`src/rtl/round_robin_pkg.sv`:
```
// Shared sizes and types for the slot-table round-robin arbiter.
package round_robin_pkg;
  localparam int NUM_REQ   = 4;
  localparam int NUM_SLOTS = 16;
  localparam int ID_W      = 2;
  localparam int PTR_W     = 4;

  typedef logic [ID_W-1:0]  slot_id_t;
  typedef logic [PTR_W-1:0] slot_ptr_t;
endpackage

```
`src/rtl/rr_slot_finder.sv`:
```
// Combinational search for the winning slot starting at ptr; ROUND_ROBIN_SCAN_EN selects
// a full wrapping scan, otherwise only slot ptr is examined (strict TDM).
module rr_slot_finder
  import round_robin_pkg::*;
(
  input  logic [NUM_SLOTS-1:0] eligible,
  input  slot_ptr_t            ptr,
  output logic                 found,
  output slot_ptr_t            win_slot
);

`ifdef ROUND_ROBIN_SCAN_EN
  slot_ptr_t idx;

  // Walk offsets from farthest to nearest so the closest eligible slot is the last write.
  always_comb begin
    found    = 1'b0;
    win_slot = ptr;
    idx      = ptr;
    for (int i = NUM_SLOTS - 1; i >= 0; i--) begin
      idx = ptr + PTR_W'(i);
      if (eligible[idx]) begin
        found    = 1'b1;
        win_slot = idx;
      end
    end
  end
`else
  always_comb begin
    found    = eligible[ptr];
    win_slot = ptr;
  end
`endif

endmodule

```
`src/rtl/round_robin.sv`:
```
// Weighted round-robin arbiter over a 16-entry slot table; registered grant one edge after req.
// Optional ROUND_ROBIN_SCAN_EN: full scan from ptr; undefined: strict TDM, ptr advances every cycle.
module round_robin
  import round_robin_pkg::*;
#(
  parameter slot_id_t IDLE_ID = 2'b00
) (
  input  logic     clk,
  input  logic     reset,
  input  logic     req0,
  input  logic     req1,
  input  logic     req2,
  input  logic     req3,
  input  slot_id_t p0,
  input  slot_id_t p1,
  input  slot_id_t p2,
  input  slot_id_t p3,
  input  slot_id_t p4,
  input  slot_id_t p5,
  input  slot_id_t p6,
  input  slot_id_t p7,
  input  slot_id_t p8,
  input  slot_id_t p9,
  input  slot_id_t p10,
  input  slot_id_t p11,
  input  slot_id_t p12,
  input  slot_id_t p13,
  input  slot_id_t p14,
  input  slot_id_t p15,
  output logic     valid,
  output slot_id_t out_id
);

  slot_id_t             tbl [NUM_SLOTS];
  logic [NUM_REQ-1:0]   req_vec;
  logic [NUM_SLOTS-1:0] eligible;
  logic                 found;
  slot_ptr_t            win_slot;

  slot_ptr_t ptr_q, ptr_d;
  logic      valid_q, valid_d;
  slot_id_t  out_id_q, out_id_d;

  assign tbl = '{p0, p1, p2, p3, p4, p5, p6, p7, p8, p9, p10, p11, p12, p13, p14, p15};
  assign req_vec = {req3, req2, req1, req0};

  always_comb begin
    eligible = '0;
    for (int n = 0; n < NUM_SLOTS; n++) begin
      eligible[n] = req_vec[tbl[n]];
    end
  end

  rr_slot_finder u_finder (
    .eligible (eligible),
    .ptr      (ptr_q),
    .found    (found),
    .win_slot (win_slot)
  );

  always_comb begin
    ptr_d    = ptr_q;
    valid_d  = 1'b0;
    out_id_d = IDLE_ID;
    if (found) begin
      valid_d  = 1'b1;
      out_id_d = tbl[win_slot];
    end
`ifdef ROUND_ROBIN_SCAN_EN
    if (found) begin
      ptr_d = win_slot + PTR_W'(1);
    end
`else
    ptr_d = ptr_q + PTR_W'(1);
`endif
  end

  always_ff @(posedge clk) begin
    if (!reset) begin
      ptr_q    <= '0;
      valid_q  <= 1'b0;
      out_id_q <= IDLE_ID;
    end else begin
      ptr_q    <= ptr_d;
      valid_q  <= valid_d;
      out_id_q <= out_id_d;
    end
  end

  assign valid  = valid_q;
  assign out_id = out_id_q;

endmodule

```
`config.mk`:
```
export PLATFORM = asap7
export DESIGN_NAME = round_robin
export DESIGN_NICKNAME = d
export VERILOG_FILES = /design/src/rtl/round_robin_pkg.sv /design/src/rtl/rr_slot_finder.sv /design/src/rtl/round_robin.sv
export SDC_FILE = /design/constraint.sdc
export NUM_CORES = 1
export LEC_CHECK = 0
export ABC_AREA = 1
export BUFFER_PORTS_ARGS = -buffer_cell BUFx4_ASAP7_75t_R
export CAP_MARGIN = 20
export CORE_MARGIN = 1
export CORE_UTILIZATION = 40
export CORNER = BC
export DETAILED_ROUTE_END_ITERATION = 8
export GPL_ROUTABILITY_DRIVEN = 1
export PLACE_DENSITY = 0.66
export RECOVER_POWER = 100
export SYNTH_ARGS = -nofsm -noshare
export SYNTH_HDL_FRONTEND = slang
export SYNTH_HIERARCHICAL = 1
export SYNTH_MINIMUM_KEEP_SIZE = 0
export SYNTH_SLANG_ARGS = --single-unit
```
`constraint.sdc`:
```
# times in ps, capacitances in fF
create_clock -name clk -period 300 [get_ports clk]
set_input_delay 45 -clock clk [delete_from_list [all_inputs] [get_ports clk]]
set_output_delay 45 -clock clk [all_outputs]
set_load 2 [all_outputs]
```
==> results of run 1 <==
metal layers:
layer,track usage (%),up-vias,wire length [um]
M3,13.40,74,229
M2,13.25,1065,182
M5,2.664,0,28
M7,0,-,0
M1,-,906,-
M6,0,0,0
M4,1.299,28,21
stage by stage:
| step | instances | utilization, % |
|---|---|---|
| 2_1_floorplan | 269 | - |
| 3_3_place_gp | 354 | 49.03 |
| 3_5_place_dp | 354 | 49.03 |
| 4_1_cts | 358 | 49.53 |
| 5_1_grt | 358 | 49.50 |
| 6_report | 358 | 49.50 |
kinds of logic (layout without fill, tap and decap cells):
group	Yosys count	count (layout)	share of synthesized area, %
buffers and inverters	87	120	20.02
DFF	7	7	8.444
and+or+nand+nor	57	57	21.11
AOI/OAI and AO/OA	118	118	50.42
synthesized netlist by cell type, drive strengths merged:
library cell	count	area (um2)
NOR2	1	0.08748
OA21	10	1.021
BUF	15	1.618
AO21	49	4.287
OR2	3	0.3208
AND3	3	0.2624
DFFHQN	7	2.041
OAI21	10	1.166
AND2	21	1.837
NAND2	29	2.595
INV	72	3.222
AOI21	49	5.715
cell type report:
class                      count  share of cell area, %
inverter                      72                  11.15
sequential                     7                  7.064
timing repair buffer          44                  15.29
clock buffer                   4                  1.009
tap                           56                  5.651
multi-input combinational    175                  59.84
worst register-to-register path, stage by stage (launching register included):
cell and delay (ps):
DFFHQNx1 46, INVx1 41, BUFx2 45, OR2x2 26
AOI21x1 9, AOI21x1 11, NAND2x1 12, NAND2x2 10
AND2x2 16, INVx1 10, AOI21x1 11
worst paths after layout:
kind | end | slack, ps
max | out_id[1]$_SDFF_PN0_ | 55
min | ptr_q[2]$_SDFF_PN0_ | 36
max reg2reg | out_id[1]$_SDFF_PN0_ | 55
min reg2reg | ptr_q[2]$_SDFF_PN0_ | 47
registers in the layout, summed over array words and instances (netlist names):
| signal | flops |
|---|---|
| ptr_q | 4 |
| out_id | 2 |
| valid | 1 |
power by group:
group          internal [mW]  switching (mW)
combinational         0.0653          0.0690
sequential            0.0393         0.00163
clock                 0.0176          0.0133
==> flow_summary.json, run 1 <==
{
  "wl_per_cell_um": 1.291,
  "outcome": "completed",
  "p_per_area_nw_per_um2": 7132,
  "fin_skew_ps": 1.636,
  "worst-endpoint-arrival_ps": 263,
  "mostFrequentLayoutCells": "70 x INVx1, 49 x AO21x1, 49 x AOI21x1, 40 x BUFx4, 28 x NAND2x1",
  "gp_congestion": 0.4963,
  "worst-endpoint-required_ps": 318,
  "antenna_cells": 0,
  "setup_viol": 0,
  "root_buffer": "BUFx2",
  "num_vias": 2073,
  "cts_max_level": 1,
  "cts_setup_buffers": 0,
  "netlist_area_um2": 24.17,
  "ios": 41,
  "synthesis.nets": 307,
  "fin_tns_setup_ps": 0,
  "rsz0062_at_grt": "no",
  "finalNetCount": 341,
  "final_layout_size_suffix_gt1_share_pct": 28.15,
  "crit_chain": "INVx1, BUFx2, OR2x2, AOI21x1, AOI21x1, NAND2x1, NAND2x2, AND2x2, INVx1, AOI21x1",
  "regArea_um2": 2.041,
  "chipHeight_um": 9.773,
  "period_needed_ps": 245.1,
  "grt_max_degree": 17,
  "cts_made_buffers": 3,
  "final_common_cell": "INVx1",
  "yosys.cell_types.count": 20,
  "ant_nets": 0,
  "netlist_instances": 269,
  "fmax_mhz": 4080,
  "grt_overflow": 0,
  "drtIter0Drc": 9,
  "cp_max_fo": 14,
  "finalHoldViolCount": 0,
  "cts_tree": "built",
  "fin_crit_sh_pct": 81.70,
  "end_kind": "register",
  "clock_path_buffers": 2,
  "critPathBufInv": 3,
  "layout_setup_ws_ps": 54.89,
  "wl_um": 462,
  "cts_hold_buffers": 0,
  "total_power_mw": 0.2061,
  "reg2reg_depth": 10,
  "tightest_slew_ps": 123.2,
  "cap_viol_max_count": 0,
  "clk_pin_slew_ps": 12,
  "clkSinkCount": 7,
  "drtPass1Iterations": 3,
  "n_fill_cell": 361,
  "worst_path_dominant_cell_family": "buffers and inverters",
  "startpoint_type": "register",
  "final_area_um2": 28.90,
  "cp-startpoint": "ptr_q[0]$_SDFF_PN0_",
  "via_per_inst": 5.791,
  "dieArea_um2": 95.51,
  "multi_input_area_um2": 17.29,
  "ys_seq_area_share_pct": 8.444,
  "dpl.hpwl_um": 390.8,
  "r2r_start": "ptr_q[0]$_SDFF_PN0_",
  "avgSynthCellArea_um2": 0.08987,
  "slowest_delay_ps": 46,
  "cpMostUsedCell": "AOI21x1",
  "relSlewSlack_pct": 61.49,
  "grt_pass1_vias": 2105,
  "cts-resized-gates": 0,
  "hold_depth": 2,
  "maxSlewViolCount": 0,
  "track_usage_pct": 6.335,
  "slowest_stage": "DFFHQNx1",
  "area_delta_synth_final_pct": 19.54,
  "grt_pass1_wl_um": 820,
  "drc": 0,
  "ys_ff_latch": 7,
  "cp.depth": 10,
  "fp.dieW_um": 9.773,
  "hold_path_class": "primary input to register",
  "yosysWarnings": 33,
  "clk_latency_ps": 28,
  "core_area_um2": 58.38,
  "place_area_um2": 28.62,
  "critPathKind": "register to register",
  "min-delay-start": "reset",
  "port_buffers": 40,
  "place_ws_ps": 60.97,
  "rows": 28,
  "p_leak_nw": 17.06,
  "initial_core_util_pct": 41.41,
  "ir_worst_vdd_mv": 1.256,
  "hold_slack_ps": 35.64
}
(Power assumes the default switching activity.)
==> run 2, diff against run 1 <==
--- a/config.mk
+++ b/config.mk
@@ -5,7 +5,7 @@
 export SDC_FILE = /design/constraint.sdc
 export NUM_CORES = 1
 export LEC_CHECK = 0
-export ABC_AREA = 1
+export ABC_AREA = 0
 export BUFFER_PORTS_ARGS = -buffer_cell BUFx4_ASAP7_75t_R
 export CAP_MARGIN = 20
 export CORE_MARGIN = 1
@@ -13,7 +13,7 @@
 export CORNER = BC
 export DETAILED_ROUTE_END_ITERATION = 8
 export GPL_ROUTABILITY_DRIVEN = 1
-export PLACE_DENSITY = 0.66
+export PLACE_DENSITY = 0.69
 export RECOVER_POWER = 100
 export SYNTH_ARGS = -nofsm -noshare
 export SYNTH_HDL_FRONTEND = slang
==> constraint.sdc (replaced) <==
# times in ps, capacitances in fF
create_clock -name clk -period 220 [get_ports clk]
set_input_delay 33 -clock clk [delete_from_list [all_inputs] [get_ports clk]]
set_output_delay 33 -clock clk [all_outputs]
set_load 2 [all_outputs]
==> run 2 against run 1 <==
  * Sequential power increased by 38%
  * Non-clock buffer count up 6
  * Final cell count shrank 11%
  * First-iteration DRC count grew to 5.0 times the previous value
  * Core utilization rose by 3.4 points
  * Total power increased by 29%
  * Design area decreased by 7.0%
  * Via count is 5.4% lower
  * Setup slack got worse by 45 ps
  * Hold slack worse by 10 ps
  * Clock skew decreased by 0.63 ps
==> flow_summary.json, run 2 <==
{
  "outcome": "completed",
  "yosysWarnings": 33,
  "netlist_area_um2": 21.20,
  "r2r_slack_ps": 15,
  "drtIter0Drc": 45,
  "async_reset_ff_share_pct": 0,
  "rsz0062_at_grt": "no",
  "relSlewSlack_pct": 82.91,
  "regMostFlops": "ptr_q",
  "cts_tree": "built",
  "tightest_slew_ps": 54.68,
  "min-delay-start": "reset",
  "yosys.cell_types.count": 20,
  "synth.largest_area_cell": "OA211x2",
  "period_needed_ps": 210.1,
  "end_kind": "register",
  "cts_made_buffers": 3,
  "crit_chain": "BUFx4, INVx1, OA211x2, NOR2x1, NAND2x1, OA211x2, OA33x2, NAND3x1, AND2x4, NAND2x2, OAI22x1",
  "maxSlewViolCount": 0,
  "hold_path_class": "primary input to register",
  "n_fill_cell": 301,
  "grt_overflow": 0,
  "worst-endpoint-required_ps": 236,
  "ys_ff_latch": 7,
  "gp_congestion": 0.5250,
  "synthesis.nets": 264,
  "p_per_area_nw_per_um2": 9899,
  "via_per_inst": 6.186,
  "slowest_delay_ps": 30,
  "pwr-share-seq_pct": 21.3,
  "slowest_stage": "OA211x2",
  "ys_seq_area_share_pct": 9.629,
  "synthFlopType": "DFFHQNx1",
  "area_delta_synth_final_pct": 26.82,
  "num_vias": 1961,
  "clock_path_buffers": 2,
  "yosysMostFrequentCell": "NAND2x1",
  "port_buffers": 40,
  "wl_um": 450,
  "wl_m2_um": 177,
  "critPathKind": "primary input to register",
  "mostFrequentLayoutCells": "53 x NAND2x1, 51 x OA211x2, 47 x INVx1, 40 x BUFx4, 13 x NOR2x1",
  "m4WireLength_um": 47,
  "p_clk_share_pct": 15.6,
  "rows": 26,
  "fin_crit_sh_pct": 95.51,
  "avgSynthCellArea_um2": 0.09380,
  "fin_skew_ps": 1.005,
  "hold_end": "ptr_q[2]$_SDFF_PN0_",
  "dieArea_um2": 86.10,
  "cts_hold_buffers": 0,
  "synth_top_cell_area_share_pct": 28.06,
  "placed_cells": 313,
  "p_sw_share_pct": 36.08,
  "wl_m3_um": 204,
  "grt_pass1_wl_um": 767,
  "power.share.combinational_pct": 63.1,
  "switching_power_mw": 0.09603,
  "clk_latency_ps": 27,
  "cpMostUsedCell": "OA211x2",
  "setup_viol": 0,
  "wl_per_cell_um": 1.420,
  "initial_core_util_pct": 41.73,
  "cp_max_fo": 11,
  "p_leak_nw": 18.18,
  "final_area_um2": 26.89,
  "largest_reg_flops": 4,
  "core_area_um2": 50.80,
  "fmax_mhz": 4759,
  "clkSinkCount": 7,
  "drtPass1Iterations": 2,
  "fin_tns_setup_ps": 0,
  "worst_path_dominant_cell_family": "compound AO/OA/AOI/OAI gates",
  "finalHoldViolCount": 0,
  "netlist_instances": 226,
  "grt_max_degree": 21,
  "startpoint_type": "primary input",
  "cap_viol_max_count": 0,
  "place_area_um2": 26.61,
  "ios": 41,
  "p_int_mw": 0.1701,
  "dpl.hpwl_um": 383.9,
  "worst-endpoint-arrival_ps": 226,
  "cts_setup_buffers": 0,
  "track_usage_pct": 6.587,
  "r2r_start": "ptr_q[1]$_SDFF_PN0_",
  "final_layout_size_suffix_gt1_share_pct": 48.30,
  "antenna_cells": 0,
  "cts-resized-gates": 0,
  "grt_pass1_vias": 1853,
  "r2r-end": "out_id[1]$_SDFF_PN0_",
  "hold_depth": 2,
  "reg2reg_depth": 9,
  "ys_top_cells_by_count": "55 x NAND2x1, 51 x OA211x2, 47 x INVx1",
  "ir_worst_vdd_mv": 2.265,
  "critPathBufInv": 2,
  "chipHeight_um": 9.279,
  "root_buffer": "BUFx2",
  "clk_pin_slew_ps": 10,
  "synthTopCellsByArea": "OA211x2 28%, NAND2x1 23%, INVx1 9.7%",
  "final_common_cell": "NAND2x1",
  "drc": 0,
  "cts_max_level": 1,
  "ant_nets": 0,
  "finalNetCount": 304,
  "fin_cells": 317,
  "total_power_mw": 0.2662,
  "fp.dieW_um": 9.279
}
==> run 2: cell count changes in the layout (fill, tap and decap cells not counted), moves of 4 or more <==
cell	delta
AND2x2	-11
AO21x1	-43
AOI21x1	-49
BUFx3	+4
INVx1	-23
NAND2x1	+25
NOR2x1	+12
OA211x2	+51
OA21x2	-5
OAI21x1	-10
OR4x1	+6
==> run 2: metal layers <==
| layer | up-vias | part of all wire, % | global-route usage [%] |
|---|---|---|---|
| M4 | 20 | 10 | 2.361 |
| M5 | 0 | 4.2 | 2.071 |
| M3 | 105 | 45 | 12.74 |
| M7 | - | 0 | 0 |
| M2 | 1009 | 39 | 14.77 |
| M6 | 0 | 0 | 0 |
| M1 | 827 | - | - |
==> run 2: worst max path at each step <==
stage	startpoint	end	depth (start not counted)
4_1_cts	req0	out_id[0]$_SDFF_PN0_	11
3_3_place_gp	req3	out_id[1]$_SDFF_PN0_	12
5_1_grt	req0	out_id[1]$_SDFF_PN0_	11
6_report	req0	out_id[1]$_SDFF_PN0_	11
3_5_place_dp	req0	out_id[1]$_SDFF_PN0_	11
2_1_floorplan	req3	out_id[0]$_SDFF_PN0_	12
==> run 2: cells by family after synthesis <==
| kind of cell | count (synthesis) | share of synthesized area [%] |
|---|---|---|
| AOI/OAI and AO/OA | 65 | 35.01 |
| xor gates and xnor gates | 2 | 1.513 |
| buffers and inverters | 64 | 16.78 |
| DFF | 7 | 9.629 |
| and+or+nand+nor | 88 | 37.07 |
==> run 2: final cells by class <==
type | count | area (um2) | area share, %
Clock buffer | 4 | 0.2916 | 1.085
Timing Repair Buffer | 50 | 5.059 | 18.82
Multi-Input combinational cell | 155 | 15.78 | 58.68
Inverter | 49 | 2.202 | 8.189
Sequential cell | 7 | 2.041 | 7.592
Tap cell | 52 | 1.516 | 5.640
==> run 2: metrics by stage <==
step / hold slack (ps) / setup slack [ps] / util [%]
final: 25.14 / 9.873 / 52.93
after global routing: 23.95 / 5.409 / 52.93
after CTS: 23.96 / 11.00 / 52.96
after detailed placement: 53.62 / -19.10 / 52.38
after global placement: 53.62 / -17.38 / 52.38
after floorplan: 32.46 / -1.857 / -
==> run 2: worst reg2reg max path: stages (launching register included) <==
cell and delay, ps:
DFFHQNx1 43, INVx1 9, BUFx3 25, INVx3 9, OA211x2 27, OR4x1 29, NAND3x1 16, AND2x4 19
NAND2x2 8, OAI22x1 11
==> run 2: power by group through the flow <==
| stage | Combinational [mW] | Sequential [mW] | Clock [mW] |
|---|---|---|---|
| floorplan | 0.128 | 0.0580 | 0 |
| global placement | 0.168 | 0.0580 | 0 |
| detailed placement | 0.169 | 0.0580 | 0 |
| CTS | 0.169 | 0.0567 | 0.0419 |
| global route | 0.176 | 0.0569 | 0.0440 |
| finish | 0.168 | 0.0566 | 0.0415 |
==> run 3, diff against run 2 <==
--- a/config.mk
+++ b/config.mk
@@ -5,7 +5,7 @@
 export SDC_FILE = /design/constraint.sdc
 export NUM_CORES = 1
 export LEC_CHECK = 0
-export ABC_AREA = 0
+export ABC_AREA = 1
 export BUFFER_PORTS_ARGS = -buffer_cell BUFx4_ASAP7_75t_R
 export CAP_MARGIN = 20
 export CORE_MARGIN = 1
@@ -13,7 +13,7 @@
 export CORNER = BC
 export DETAILED_ROUTE_END_ITERATION = 8
 export GPL_ROUTABILITY_DRIVEN = 1
-export PLACE_DENSITY = 0.69
+export PLACE_DENSITY = 0.68
 export RECOVER_POWER = 100
 export SYNTH_ARGS = -nofsm -noshare
 export SYNTH_HDL_FRONTEND = slang
==> run 3 against run 2 <==
  * Sequential power shrank 2%
  * Flip-flop and latch count stayed put
  * Total power up 6.0%
  * First-iteration DRC count shrank 20%
  * Die area grew 11%
  * Critical path depth fell by 1
  * Non-clock buffer count down 4
  * Core utilization decreased by 2.8 points
  * Clock skew rose by 0.39 ps
  * Clock power about the same
==> flow_summary.json, run 3 (synthesis results as in run 1) <==
{
  "track_usage_pct": 6.498,
  "reg2reg_depth": 10,
  "tightest_slew_ps": 51.00,
  "worst-endpoint-required_ps": 238,
  "crit_chain": "INVx1, BUFx6f, OR2x4, AOI21x1, NAND2x1, NAND2x1, NAND2x2, AND2x2, INVx1, AOI21x1",
  "cp_max_fo": 14,
  "slowest_delay_ps": 38,
  "clk_pin_slew_ps": 11,
  "cts-resized-gates": 0,
  "fin_skew_ps": 1.391,
  "antenna_cells": 0,
  "maxSlewViolCount": 0,
  "fin_tns_setup_ps": 0,
  "via_per_inst": 5.764,
  "rsz0062_at_grt": "no",
  "p_leak_nw": 17.43,
  "drc": 0,
  "worst_path_dominant_cell_family": "simple AND/OR/NAND/NOR gates",
  "cts_hold_buffers": 0,
  "wl_um": 478,
  "r2r_start": "ptr_q[0]$_SDFF_PN0_",
  "end_kind": "register",
  "worst-endpoint-arrival_ps": 215,
  "fp.dieW_um": 9.773,
  "ios": 41,
  "relSlewSlack_pct": 84.06,
  "clk_latency_ps": 27,
  "r2r-end": "out_id[1]$_SDFF_PN0_",
  "clock_path_buffers": 2,
  "cp-startpoint": "ptr_q[0]$_SDFF_PN0_",
  "final_common_cell": "INVx1",
  "hold_end": "ptr_q[1]$_SDFF_PN0_",
  "final_layout_size_suffix_gt1_share_pct": 28.62,
  "core_area_um2": 58.38,
  "grt_max_degree": 18,
  "largest_reg_flops": 4,
  "gp_congestion": 0.5009,
  "min-delay-start": "reset",
  "fin_util_pct": 50.10,
  "cts_max_level": 1,
  "dpl.hpwl_um": 395.9,
  "outcome": "completed",
  "m4WireLength_um": 32,
  "cts_made_buffers": 3,
  "port_buffers": 40,
  "fin_crit_sh_pct": 89.22,
  "setup_viol": 0,
  "ant_nets": 0,
  "wl_per_cell_um": 1.328,
  "drtIter0Drc": 36,
  "clkSinkCount": 7,
  "rows": 28,
  "num_vias": 2075,
  "grt_pass1_wl_um": 838,
  "wl_m2_um": 176,
  "hold_path_class": "primary input to register",
  "cap_viol_max_count": 0,
  "wl_m3_um": 238,
  "fmax_mhz": 5095,
  "area_delta_synth_final_pct": 20.99,
  "chipHeight_um": 9.773,
  "critPathBufInv": 3,
  "p_per_area_nw_per_um2": 9646,
  "hold_depth": 2,
  "startpoint_type": "register",
  "grt_pass1_vias": 2082,
  "initial_core_util_pct": 41.41,
  "finalHoldViolCount": 0,
  "regMostFlops": "ptr_q",
  "cts_setup_buffers": 0,
  "cts_tree": "built",
  "critPathKind": "register to register",
  "period_needed_ps": 196.3,
  "drtPass1Iterations": 3,
  "ir_worst_vdd_mv": 2.166,
  "slowest_stage": "DFFHQNx1",
  "grt_overflow": 0,
  "mostFrequentLayoutCells": "70 x INVx1, 49 x AO21x1, 49 x AOI21x1, 40 x BUFx4, 28 x NAND2x1",
  "dieArea_um2": 95.51,
  "root_buffer": "BUFx2",
  "r2r_slack_ps": 24,
  "finalNetCount": 343
}
## run 3: cell types whose count changed in the layout (fill, tap and decap cells not counted), moves of 2 or more
cell     before  now
NAND2x1      53   28
AND3x1        1    3
OR4x1         6    0
OA211x2      51    0
BUFx3         7    2
INVx1        47   70
NOR2x1       13    1
OR2x4         0    2
AND2x2       10   21
OA21x2        5   10
AO21x1        6   49
OAI21x1       0   10
OAI22x1       2    0
AOI21x1       0   49
## run 3: per-layer routing
metal,share of wire [%],global-route usage (%),vias up
M5,6.5,2.664,0
M7,0,0,-
M3,50,13.69,82
M6,0,0,0
M2,37,13.59,1052
M4,6.7,1.466,31
M1,-,-,910
## run 3: stage by stage
stage          cells  instance area [um2]  worst slack [ps]  power (mW)  hold slack [ps]
4_1_cts          360                29.26             23.12      0.2843            23.50
6_report         360                29.25             23.72      0.2821            23.77
5_1_grt          360                29.25             16.43      0.2945            23.33
2_1_floorplan    269                24.17             7.632      0.1998            33.00
3_5_place_dp     356                28.97            0.8229      0.2431            45.66
3_3_place_gp     356                28.97             2.523      0.2416            45.86
## run 3: worst max path at each step
stage	to	slack, ps	cells after the start
floorplan	out_id[0]$_SDFF_PN0_	8	14
global placement	out_id[0]$_SDFF_PN0_	3	14
detailed placement	out_id[1]$_SDFF_PN0_	0.8	14
CTS	out_id[1]$_SDFF_PN0_	23	10
global route	out_id[1]$_SDFF_PN0_	16	10
finish	out_id[1]$_SDFF_PN0_	24	10
## run 3: power by group
group | switching (mW) | internal, mW | leakage [nW]
logic | 0.0950 | 0.0898 | 16.1
registers | 0.00189 | 0.0536 | 1.13
clock network | 0.0179 | 0.0239 | 0.174
total | 0.115 | 0.167 | 17.4
## run 3: layout make-up
type | instances | area, um2
multi-input combinational | 175 | 17.29
clock buffer | 4 | 0.2916
inverter | 72 | 3.222
tap | 56 | 1.633
sequential | 7 | 2.041
timing repair buffer | 46 | 4.768
fill | 354 | 29.13
